--- src/rtl/ahb_read_dma_master.sv ---
// ---------------------------------------------------------------------------
// ahb_read_dma_master
//
// AHB-Lite read-only DMA master. A one-cycle i_start request latches a start
// address and a byte length. The block then issues an INCR read burst of
// ceil(i_len / (DATA_W/8)) beats with pipelined address and data phases, and
// returns each beat on o_rdata/o_rdata_valid. The address steps up or down by
// one beat per accepted transfer. The step direction is a parameter, and the
// address wraps modulo 2^32. A beat whose next address falls into a new 1 KB
// page is issued as NONSEQ. A two-cycle ERROR response cancels the remaining
// beats and finishes the transfer with o_done and o_error together.
//
// Parameters
//   DATA_W     beat width in bits (32 or 64)
//   LEN_W      width of the byte-length input and of the beat counter
//   ADDR_DOWN  0 = incrementing addresses, 1 = decrementing addresses
//
// Ports
//   HCLK           bus clock, rising-edge active
//   HRESET         synchronous active-high reset
//   i_start        one-cycle transfer request, honoured only when idle
//   i_addr         start byte address, beat-aligned
//   i_len          transfer length in bytes (0 = no bus activity)
//   o_busy         transfer in progress (cycle after start through o_done)
//   o_done         one-cycle completion pulse
//   o_error        one-cycle pulse with o_done when aborted by ERROR
//   HADDR/HTRANS/HWRITE/HSIZE/HBURST  AHB-Lite address-phase outputs
//   HRDATA/HREADY/HRESP               AHB-Lite slave response
//   o_rdata        registered read beat
//   o_rdata_valid  one-cycle qualifier for o_rdata
// ---------------------------------------------------------------------------
module ahb_read_dma_master #(
  parameter int unsigned DATA_W    = 32,
  parameter int unsigned LEN_W     = 16,
  parameter bit          ADDR_DOWN = 1'b0
) (
  input  logic              HCLK,
  input  logic              HRESET,
  input  logic              i_start,
  input  logic [31:0]       i_addr,
  input  logic [LEN_W-1:0]  i_len,
  output logic              o_busy,
  output logic              o_done,
  output logic              o_error,
  output logic [31:0]       HADDR,
  output logic [1:0]        HTRANS,
  output logic              HWRITE,
  output logic [2:0]        HSIZE,
  output logic [2:0]        HBURST,
  input  logic [DATA_W-1:0] HRDATA,
  input  logic              HREADY,
  input  logic              HRESP,
  output logic [DATA_W-1:0] o_rdata,
  output logic              o_rdata_valid
);

  localparam int unsigned BPB    = DATA_W / 8;
  localparam int unsigned BSHIFT = (DATA_W == 64) ? 3 : 2;
  localparam logic [31:0] STEP   = ADDR_DOWN ? (32'd0 - 32'(BPB)) : 32'(BPB);
  localparam logic [2:0]  SIZE   = (DATA_W == 64) ? 3'b011 : 3'b010;

  localparam logic [1:0] TR_IDLE   = 2'b00;
  localparam logic [1:0] TR_NONSEQ = 2'b10;
  localparam logic [1:0] TR_SEQ    = 2'b11;

  localparam logic [2:0] S_IDLE  = 3'd0;
  localparam logic [2:0] S_FIRST = 3'd1;
  localparam logic [2:0] S_BURST = 3'd2;
  localparam logic [2:0] S_LAST  = 3'd3;
  localparam logic [2:0] S_DONE  = 3'd4;

  logic [2:0]        state;
  logic [31:0]       haddr_q;
  logic [1:0]        htrans_q;
  logic [2:0]        hsize_q;
  logic [LEN_W-1:0]  acnt;       // addresses still to be accepted
  logic              dphase;     // a beat is currently in its data phase
  logic [DATA_W-1:0] rdata_q;
  logic              rvalid_q;
  logic              done_q;
  logic              error_q;

  logic [LEN_W:0]    len_round;
  logic [LEN_W-1:0]  beats;
  logic [31:0]       addr_next;
  logic              page_cross;
  logic              addr_accept;
  logic              err_first;
  logic              err_last;
  logic              beat_ok;

  // Beat count rounded up; one extra bit keeps the rounding add from overflowing.
  always_comb begin
    len_round = {1'b0, i_len} + (LEN_W+1)'(BPB - 1);
    beats     = LEN_W'(len_round >> BSHIFT);
  end

  assign addr_next  = haddr_q + STEP;
  assign page_cross = (addr_next[31:10] != haddr_q[31:10]);

  assign err_first = dphase && HRESP && !HREADY;
  assign err_last  = dphase && HRESP &&  HREADY;
  assign beat_ok   = dphase && HREADY && !HRESP;

  // The pending address phase is withdrawn to IDLE in the first ERROR cycle
  // itself, so HTRANS is masked combinationally rather than waiting a clock.
  assign HTRANS      = (dphase && HRESP) ? TR_IDLE : htrans_q;
  assign addr_accept = HREADY && HTRANS[1];

  always_ff @(posedge HCLK) begin
    if (HRESET) begin
      state    <= S_IDLE;
      haddr_q  <= '0;
      htrans_q <= TR_IDLE;
      hsize_q  <= '0;
      acnt     <= '0;
      dphase   <= 1'b0;
      rdata_q  <= '0;
      rvalid_q <= 1'b0;
      done_q   <= 1'b0;
      error_q  <= 1'b0;
    end else begin
      rvalid_q <= beat_ok;
      if (beat_ok) begin
        rdata_q <= HRDATA;
      end
      done_q  <= 1'b0;
      error_q <= 1'b0;

      // An accepted address opens a data phase; a completed data phase with
      // no new address closes it.
      if (HREADY) begin
        dphase <= addr_accept;
      end

      if (err_last) begin
        htrans_q <= TR_IDLE;
        state    <= S_DONE;
        done_q   <= 1'b1;
        error_q  <= 1'b1;
      end else if (err_first) begin
        htrans_q <= TR_IDLE;
        state    <= S_LAST;
      end else begin
        case (state)
          S_IDLE: begin
            if (i_start) begin
              acnt <= beats;
              if (beats == '0) begin
                state  <= S_DONE;
                done_q <= 1'b1;
              end else begin
                haddr_q  <= i_addr;
                hsize_q  <= SIZE;
                htrans_q <= TR_NONSEQ;
                state    <= S_FIRST;
              end
            end
          end
          S_FIRST, S_BURST: begin
            if (addr_accept) begin
              acnt <= acnt - LEN_W'(1);
              if (acnt == LEN_W'(1)) begin
                htrans_q <= TR_IDLE;
                state    <= S_LAST;
              end else begin
                haddr_q  <= addr_next;
                htrans_q <= page_cross ? TR_NONSEQ : TR_SEQ;
                state    <= S_BURST;
              end
            end
          end
          S_LAST: begin
            if (!dphase || HREADY) begin
              state  <= S_DONE;
              done_q <= 1'b1;
            end
          end
          S_DONE: begin
            state <= S_IDLE;
          end
          default: begin
            state <= S_IDLE;
          end
        endcase
      end
    end
  end

  assign HADDR         = haddr_q;
  assign HSIZE         = hsize_q;
  assign HWRITE        = 1'b0;
  assign HBURST        = 3'b001;
  assign o_busy        = (state != S_IDLE);
  assign o_done        = done_q;
  assign o_error       = error_q;
  assign o_rdata       = rdata_q;
  assign o_rdata_valid = rvalid_q;

endmodule
--- config.mk ---
export PLATFORM = asap7
export DESIGN_NAME = ahb_read_dma_master
export DESIGN_NICKNAME = d
export VERILOG_FILES = /design/src/rtl/ahb_read_dma_master.sv
export SDC_FILE = /design/constraint.sdc
export NUM_CORES = 1
export LEC_CHECK = 0
export ABC_CLOCK_PERIOD_IN_PS = 270
export BUFFER_PORTS_ARGS = -buffer_cell BUFx2_ASAP7_75t_R
export CAP_MARGIN = 25
export CELL_PAD_IN_SITES_DETAIL_PLACEMENT = 0
export CELL_PAD_IN_SITES_GLOBAL_PLACEMENT = 2
export CORE_MARGIN = 1
export CORE_UTILIZATION = 30
export CORNER = BC
export DETAILED_ROUTE_END_ITERATION = 10
export GPL_TIMING_DRIVEN = 0
export PLACE_DENSITY_LB_ADDON = 0.1
export SLEW_MARGIN = 0
export SYNTH_ARGS = -nofsm -noshare
export SYNTH_HDL_FRONTEND = slang
export SYNTH_SLANG_ARGS = --single-unit
--- constraint.sdc ---
# times in ps, capacitances in fF
create_clock -name HCLK -period 270 [get_ports HCLK]
set_clock_uncertainty 20 [all_clocks]
set_input_delay 27 -clock HCLK [delete_from_list [all_inputs] [get_ports HCLK]]
set_output_delay 27 -clock HCLK [all_outputs]
set_load 5 [all_outputs]
# --- Word-level counts from Yosys, hierarchy flattened ---
# Index checks and enable logic that the tools add are counted.
classes:
  add_sub_neg: 3
  eq_ne: 15
  mux: 30
  n_bitwise: 3
  reduce_logical: 23
ops:
  columns: ["operator", "n"]
  rows:
  - ["$mux W32", 4]
  - ["$pmux W32 S2", 1]
  - ["$add A32 B3 Y32 const B", 1]
  - ["$mux W16", 2]
  - ["$pmux W16 S2", 1]
  - ["$ne A22 B22 Y1", 1]
  - ["$mux W3", 6]
  - ["$add A16 B2 Y17 const B", 1]
  - ["$eq A16 B1 Y1 const B", 1]
  - ["$logic_not A16 Y1", 1]
  - ["$sub A16 B1 Y16 const B", 1]
  - ["$ne A4 B4 Y1 const B", 3]
  - ["$mux W2", 5]
  - ["$reduce_and A5 Y1", 2]
  - ["$ne A3 B3 Y1 const B", 3]
  - ["$pmux W3 S3", 1]
  - ["$mux W1", 8]
  - ["$ne A2 B2 Y1 const B", 4]
  - ["$reduce_and A7 Y1", 1]
  - ["$eq A3 B2 Y1 const B", 2]
  - ["$logic_and A1 B1 Y1", 6]
  - ["$reduce_and A3 Y1", 2]
  - ["$pmux W2 S2", 1]
  - ["$reduce_and A4 Y1", 1]
  - ["10 further kinds", 15]
word_totals:
  reg_bits: 90
  inputBits: 85
  out_inout_bits: 77
  elab_cells: 85

# --- Logic depth before layout (Yosys ltp) ---
# Gate-level depths: netlist of the first run.
depth:
  ltp_word: 7
  depth_mapped: 10
  mapped_depth_nobuf: 8

# --- Worst setup path after synthesis of the first run ---
# No wires, ideal clock.
synth_path:
  path_type: "input to register"
  start: "input port i_len[4]"
  end: "register haddr_q[2], in the netlist HADDR[2]"
  arrival_ps: 264.8
  t_required_ps: 240.9
  path_slack_ps: -23.9
  stages: 9
  path_cell_list: "BUFx3 -> AND4x2 -> AND4x1 -> XOR2x2 -> OR5x1 -> OR3x1 -> BUFx6f -> OA211x2 -> OA221x2"
synth_via:
  elab_chain_len: 4
synth_lines:
  columns: ["element", "line_no", "rtl"]
  rows:
  - ["from (decl)", "41", "input logic [LEN_W-1:0] i_len,"]
  - ["$add A16 B2 Y17", "94", "len_round = {1'b0, i_len} + (LEN_W+1)'(BPB - 1);"]
  - ["$logic_not A16 Y1", "149", "if (beats == '0) begin"]
  - ["$ne A2 B2 Y1 (no source line)", null, null]
  - ["$reduce_and A7 Y1 (no source line)", null, null]
  - ["to (signal assigned)", "153", "haddr_q <= i_addr;"]
  - ["to (signal assigned)", "167", "haddr_q <= addr_next;"]
  - ["to (decl)", "73", "logic [31:0] haddr_q;"]
# Every way passes these cells.
# A chain may end at the register's enable or synchronous reset.

# --- Worst setup path after layout of the first run ---
layout_path:
  start: "register haddr_q[12], in the netlist HADDR[12]"
  end: "register haddr_q[30], in the netlist HADDR[30]"
layout_via:
  elab_chain_len: 4
layout_lines:
  columns: ["element", "line_no", "rtl"]
  rows:
  - ["$add A32 B3 Y32", "98", "assign addr_next = haddr_q + STEP;"]
  - ["$mux W32", "163", "if (acnt == LEN_W'(1)) begin"]
  - ["$mux W32", "161", "if (addr_accept) begin"]
  - ["$pmux W32 S2", "145", "case (state)"]
# Every way passes these cells. The select of a mux whose other input is x is not followed.

==> results of run 1 <==
==> power by group <==
| group | switching [W] | internal [W] |
|---|---|---|
| combinational | 0.00123 | 0.00103 |
| clock | 0.000209 | 0.000173 |
| sequential | 0.000127 | 0.000749 |
| total | 0.00157 | 0.00195 |
==> worst max path at each step <==
stage / startpoint / to / slack [ps] / depth (start not counted)
2_1_floorplan: i_len[4] / HADDR[2] / -10 / 9
3_3_place_gp: i_len[3] / HADDR[18] / -42 / 10
3_5_place_dp: i_len[3] / HADDR[4] / -43 / 10
4_1_cts: HADDR[3] / HADDR[30] / 1 / 9
5_1_grt: HADDR[12] / HADDR[30] / -6 / 8
6_report: HADDR[12] / HADDR[30] / 0.3 / 8
==> worst max-delay path, cell delays in order (launching register included) <==
cell      delay [ps]
DFFHQNx2          45
OR5x1             40
OR4x1             37
OR3x1             25
BUFx6f            16
OR3x1             23
XNOR2x2           20
OA21x2            17
AOI221x1          12
==> repair_timing <==
action                                  CTS  global route
hold buffers                            160             1
pin swaps                                 7            10
cloned                                    1             0
hold endpoints to repair                 72             1
endpoints found under the setup margin   34            27
gates resized for setup                  14             6
setup buffers                            19             4
==> cells in the final DEF (no fill, tap or decap), types with 5 or more instances in the layout <==
master / instances
AND3x1: 34
OAI21x1: 10
OR2x2: 12
BUFx4: 9
XNOR2x2: 9
OR5x1: 7
NAND2x1: 58
AO32x1: 16
DFFHQNx1: 87
AOI211x1: 5
OA21x2: 31
AOI21x1: 14
INVx1: 92
TIELOx1: 5
AND2x2: 20
BUFx3: 30
OA211x2: 50
XOR2x2: 7
BUFx2: 355
AO21x1: 54
OR3x1: 19
AO221x1: 8
AND4x1: 14
OR4x1: 7
NOR2x1: 49
==> sequential cells by signal, indices dropped and copies added (netlist names) <==
| name | flops |
|---|---|
| dphase | 1 |
| o_rdata | 32 |
| state | 3 |
| htrans_q | 2 |
| o_error | 1 |
| HSIZE | 1 |
| HADDR | 32 |
| o_rdata_valid | 1 |
| o_done | 1 |
| acnt | 16 |
==> metal layers <==
metal	GRT usage, %	vias up	share of wire, %	wire (microns)
M7	0	-	0	0
M2	23.08	4316	43	1154
M1	-	3099	-	-
M6	0	0	0	0
M5	1.984	0	2.7	74
M3	17.84	504	45	1210
M4	2.876	72	9.4	252
==> cells by family after synthesis <==
group / after synthesis
buf+inv: 147
simple gates: 235
compound gates: 205
xor+xnor: 16
flops: 90
other cells: 2
==> final cells by class <==
| class | instances | share of cell area (%) |
|---|---|---|
| Multi-Input combinational cell | 457 | 42.06 |
| Buffer | 53 | 3.872 |
| Sequential cell | 90 | 23.04 |
| Clock inverter | 4 | 0.9328 |
| Inverter | 93 | 3.578 |
| Clock buffer | 12 | 1.457 |
| Tap cell | 120 | 3.067 |
| Tie cell | 6 | 0.2300 |
| Timing Repair Buffer | 336 | 21.76 |
==> per-stage QoR <==
step	setup TNS, ps	worst slack, ps	hold WS (ps)	area, sq um
2_1_floorplan	-89.36	-9.664	9.181	82.54
3_3_place_gp	-1150	-41.70	26.10	97.12
3_5_place_dp	-1189	-42.65	26.47	97.12
4_1_cts	0	1.055	0.5181	113.7
5_1_grt	-9.366	-5.682	0.2218	114.1
6_report	0	0.2875	2.278	114.1
==> cells in the mapped netlist (16+ instances only) <==
| cell type | number | area share, % |
|---|---|---|
| AND3x1 | 35 | 3.7 |
| NAND2x1 | 58 | 6.2 |
| AO32x1 | 16 | 2.3 |
| BUFx2 | 51 | 4.5 |
| OR3x1 | 20 | 2.1 |
| OA211x2 | 50 | 7.1 |
| AND2x2 | 20 | 2.1 |
| NOR2x1 | 52 | 5.5 |
| AO21x1 | 55 | 5.9 |
| DFFHQNx1 | 90 | 32 |
| INVx1 | 93 | 5.0 |
| OA21x2 | 31 | 3.9 |
==> results.py, run 1 <==
metrics = {
    "critical_path": {
        "worstSetupEndpointType": "register",
        "cp.arrival_ps": 289,
        "r2r-start": "HADDR[12]",
        "r2r_end": "HADDR[30]",
        "r2r_cells": 8,
        "worst-setup-path-type": "reg2reg",
        "crit_path_max_fanout": 8,
        "cp.required_ps": 289,
        "rrSetupSlack_ps": 0.3,
        "start_kind": "register",
    },
    "sta": {
        "setup_violations": 0,
        "min_period_over_period_pct": 99.89,
        "hold_viol_final": 0,
        "slew_headroom_pct": 82.13,
        "worst_pin_slew_ps": 57.20,
        "drv_slew": 0,
        "max_freq_mhz": 3708,
        "layout_min_cycle_time_ps": 269.7,
        "grt_setup_unrepaired": "yes",
    },
    "yosys": {
        "synth_warnings": 1,
        "synth.avg_cell_area_sq_um": 0.1182,
        "syn-cell-area_sq_um": 82.12,
        "yosys.area_share.adder_pct": 0,
        "ys.flop_type": "DFFHQNx1",
        "synth_comb_area_leader": "compound AO/OA/AOI/OAI gates",
        "synth-simple-area-share_pct": 26.35,
        "synth_compound_gate_area_share_pct": 28.52,
        "netlist_instances": 695,
        "async_flop_share_pct": 0,
        "ys_seq_elements": 90,
        "ys_types": 40,
        "yosysSeqAreaShare_pct": 31.96,
        "synthXorXnorAreaFrac_pct": 3.125,
    },
    "final_layout": {
        "n_antenna_cell": 0,
        "syn_to_final_growth_pct": 38.96,
        "finalNetCount": 1131,
        "drive_gt1_share_pct": 53.00,
        "fin_util_pct": 42.77,
        "fillers": 1486,
        "final_cells": 1171,
        "multi_input_area_sq_um": 48.00,
        "ff_latch_area_sq_um": 26.29,
    },
    "routing": {
        "dr.pass1.iters": 4,
        "drc_errors": 0,
        "antenna_left": 0,
        "vias": 7991,
        "routed_wl_microns": 2693,
        "drt_iter0_markers": 145,
        "via_per_inst": 6.824,
        "post_drt_wl_per_cell_microns": 2.300,
    },
    "clocking": {
        "clkSlewWorstSetupHoldPaths_ps": 24,
        "cts_buffers": 9,
        "root_buffer": "BUFx4",
        "cts_sinks": 90,
        "cts.htree.levels": 3,
        "cts_buffer_depth": 2,
        "clk_latency_ps": 52,
        "cts_tree": "done",
    },
    "placement": {
        "globalplace.congestion": 0.5586,
        "dp_cells": 971,
        "numPortBuffers": 152,
        "hpwl_microns": 1923,
    },
    "power_and_ir_drop": {
        "p_total_w": 0.003516,
        "p_leak_nw": 71.84,
        "max-vdd-ir-drop_mv": 7.039,
        "p_per_area_nw_per_um2": 30820,
    },
    "die": {
        "initial_utilization_pct": 30.78,
        "dieWidth_microns": 18.54,
        "io_pins": 162,
        "die_h_microns": 18.54,
        "dieArea_sq_um": 343.9,
        "rows": 60,
        "coreArea_sq_um": 266.8,
    },
    "worst_hold_path": {
        "holdPathStages": 5,
        "hold_class": "in2reg",
        "min_from": "HRESET",
        "min_to": "state[2]",
    },
    "status": {
        "status": "finished clean",
    },
    "global_routing": {
        "grt_util_all_layers_pct": 9.375,
        "grt_max_degree": 17,
        "gr-total-overflow": 0,
        "grt_pass1_wl_microns": 4078,
        "grt_pass1_vias": 7682,
    },
    "flow_run": {
        "cap_violations": 0,
    },
}
(Power assumes the default switching activity.)
==> run 2, diff against run 1 <==
--- a/config.mk
+++ b/config.mk
@@ -5,13 +5,14 @@
 export SDC_FILE = /design/constraint.sdc
 export NUM_CORES = 1
 export LEC_CHECK = 0
+export ABC_AREA = 1
 export ABC_CLOCK_PERIOD_IN_PS = 270
 export BUFFER_PORTS_ARGS = -buffer_cell BUFx2_ASAP7_75t_R
 export CAP_MARGIN = 25
 export CELL_PAD_IN_SITES_DETAIL_PLACEMENT = 0
 export CELL_PAD_IN_SITES_GLOBAL_PLACEMENT = 2
 export CORE_MARGIN = 1
-export CORE_UTILIZATION = 30
+export CORE_UTILIZATION = 31
 export CORNER = BC
 export DETAILED_ROUTE_END_ITERATION = 10
 export GPL_TIMING_DRIVEN = 0
==> results.py, run 2 <==
metrics = {
    "routing": {
        "via_per_inst": 6.227,
        "routed_wl_microns": 2579,
        "dr.pass1.iters": 4,
        "antenna_left": 0,
        "drc_errors": 0,
        "post_drt_wl_per_cell_microns": 2.023,
        "drt_iter0_markers": 104,
        "vias": 7939,
    },
    "global_routing": {
        "grt_pass1_wl_microns": 4011,
        "grt_util_all_layers_pct": 8.335,
        "gr-total-overflow": 0,
        "grt_max_degree": 20,
        "grt_pass1_vias": 7698,
    },
    "yosys": {
        "ys_types": 38,
        "yosysTopAreaCell": "DFFHQNx1",
        "async_flop_share_pct": 0,
        "synth.most_common_cell": "INVx1",
        "synth_common_cells": "125 x INVx1, 111 x NAND2x1, 90 x DFFHQNx1, 63 x OAI21x1, 53 x AOI21x1",
        "synth_warnings": 1,
        "ys.flop_type": "DFFHQNx1",
        "synth-simple-area-share_pct": 32.45,
        "yosysSeqAreaShare_pct": 27.76,
        "netlist_instances": 800,
        "synth.area.top_cells": "DFFHQNx1 28%, NAND2x1 10%, NAND3x1 7.8%",
        "ys_seq_elements": 90,
        "synth_comb_area_leader": "simple AND/OR/NAND/NOR gates",
        "yosys.area_share.adder_pct": 0,
        "syn-cell-area_sq_um": 94.52,
        "synth_compound_gate_area_share_pct": 25.90,
        "synth_top_area_share_pct": 27.76,
        "synthXorXnorAreaFrac_pct": 3.239,
        "synth.avg_cell_area_sq_um": 0.1182,
    },
    "status": {
        "status": "finished clean",
    },
    "placement": {
        "numPortBuffers": 154,
        "hpwl_microns": 1934,
        "dp_cells": 1086,
        "globalplace.congestion": 0.5304,
        "dpl_worst_slack_ps": -32.54,
    },
    "critical_path": {
        "critPathLaunch": "state[0]",
        "start_kind": "register",
        "r2r_end": "acnt[12]",
        "crit_end": "acnt[12]",
        "rrSetupSlack_ps": 8,
        "cp.arrival_ps": 283,
        "r2r_cells": 10,
        "cp.required_ps": 290,
        "crit_path_max_fanout": 10,
        "worstSetupEndpointType": "register",
        "r2r-start": "state[0]",
        "worst-setup-path-type": "reg2reg",
    },
    "clocking": {
        "clk_latency_ps": 52,
        "cts_tree": "done",
        "cts_sinks": 90,
        "cts_buffer_depth": 2,
        "clkSlewWorstSetupHoldPaths_ps": 25,
        "cts.htree.levels": 3,
        "root_buffer": "BUFx4",
        "cts_buffers": 9,
    },
    "die": {
        "coreArea_sq_um": 300.5,
        "io_pins": 162,
        "dieWidth_microns": 19.46,
        "die_h_microns": 19.46,
        "initial_utilization_pct": 31.46,
        "dieArea_sq_um": 378.7,
        "rows": 64,
    },
    "power_and_ir_drop": {
        "power_frac_clock_pct": 9.8,
        "p_int_w": 0.001783,
        "power_frac_seq_pct": 25.5,
        "p_leak_nw": 78.56,
        "max-vdd-ir-drop_mv": 10.46,
        "switching_share_pct": 49.99,
        "p_per_area_nw_per_um2": 28400,
        "p_total_w": 0.003565,
        "p_sw_w": 0.001782,
        "power_frac_comb_pct": 64.7,
    },
    "sta": {
        "layout_min_cycle_time_ps": 262.2,
        "hold_viol_final": 0,
        "fin_hold_ws_ps": 1.722,
        "timing.final.ws_setup_ps": 7.788,
        "setup_violations": 0,
        "max_freq_mhz": 3814,
        "min_period_over_period_pct": 97.12,
        "grt_setup_unrepaired": "no",
        "worst_pin_slew_ps": 60.23,
        "slew_headroom_pct": 81.18,
        "drv_slew": 0,
    },
    "final_layout": {
        "fin_util_pct": 41.78,
        "syn_to_final_growth_pct": 32.79,
        "drive_gt1_share_pct": 45.42,
        "final_cell_mix": "344 x BUFx2, 124 x INVx1, 109 x NAND2x1, 86 x DFFHQNx1, 63 x OAI21x1",
        "n_antenna_cell": 0,
        "final_cells": 1275,
        "finalNetCount": 1227,
        "mostFrequentLayoutCell": "BUFx2",
    },
    "worst_hold_path": {
        "hold_class": "in2reg",
    },
    "flow_run": {
        "cap_violations": 0,
    },
}
-- run 2: cell types whose count changed after synthesis, sizes merged, moves of 36 or more --
cell / change
OAI21: +53
INV: +36
NAND2: +56
AOI21: +39
NAND3: +46
-- run 2: cell type report --
type / instances / area [sq um]
Fill cell: 1705 / 174.9
Multi-Input combinational cell: 533 / 58.73
Sequential cell: 90 / 26.30
Timing Repair Buffer: 327 / 24.07
Inverter: 129 / 5.730
Buffer: 46 / 4.330
Tap cell: 128 / 3.732
Clock inverter: 7 / 1.443
Clock buffer: 9 / 0.9185
Tie cell: 6 / 0.2624
-- run 2: power groups by stage --
| stage | Combinational, W | Clock (W) | Sequential, W |
|---|---|---|---|
| finish | 0.00231 | 0.000349 | 0.000909 |
| global route | 0.00241 | 0.000372 | 0.000920 |
| CTS | 0.00228 | 0.000361 | 0.000910 |
| detailed placement | 0.00221 | 0 | 0.000932 |
| global placement | 0.00221 | 0 | 0.000933 |
| floorplan | 0.00184 | 0 | 0.000916 |
-- run 2: cells by family after synthesis --
logic type      after synthesis
buf+inv                     175
simple gates                293
other cells                   2
flops                        90
xor+xnor                     19
compound gates              221
-- run 2: worst max-delay path, cell delays in order, from the launching register on --
cell	delay, ps
DFFHQNx2	53
OAI21x1	21
NOR2x2	18
INVx2	15
OAI22x1	18
NOR2x2	18
INVx3	13
BUFx3	24
AO21x1	19
AO21x1	17
AOI21x1	9
-- run 2: per-layer routing --
layer | GRT usage, % | vias to the layer above | wire (microns)
M1 | - | 3263 | -
M2 | 19.79 | 4238 | 1146
M3 | 16.60 | 330 | 1211
M4 | 1.762 | 108 | 123
M5 | 2.215 | 0 | 97
M6 | 0 | 0 | 0
M7 | 0 | - | 0
-- run 2: repair_timing --
action                                  4_1_cts  5_1_grt
endpoints found under the hold margin        78        0
gates resized for setup                       7        9
pin swaps                                     1        7
endpoints found under the setup margin       42       32
setup buffers                                 3       13
hold buffers                                157        0
-- run 2: worst min path at each step --
stage | startpoint | endpoint | slack, ps | cells past startpoint
after floorplan | HREADY | o_error | 10 | 1
after global placement | HADDR[1] | HADDR[1] | 24 | 3
after detailed placement | HADDR[1] | HADDR[1] | 24 | 3
after CTS | i_addr[1] | HADDR[1] | 0.06 | 5
after global routing | i_addr[1] | HADDR[1] | 0.8 | 5
final | i_addr[1] | HADDR[1] | 2 | 5
-- run 2: per-stage QoR --
step	TNS, ps	cell area (sq um)
floorplan	0	94.70
CTS	0	124.0
finish	0	125.5
global route	0	125.5
detailed placement	-1153	109.7
global placement	-1100	109.7
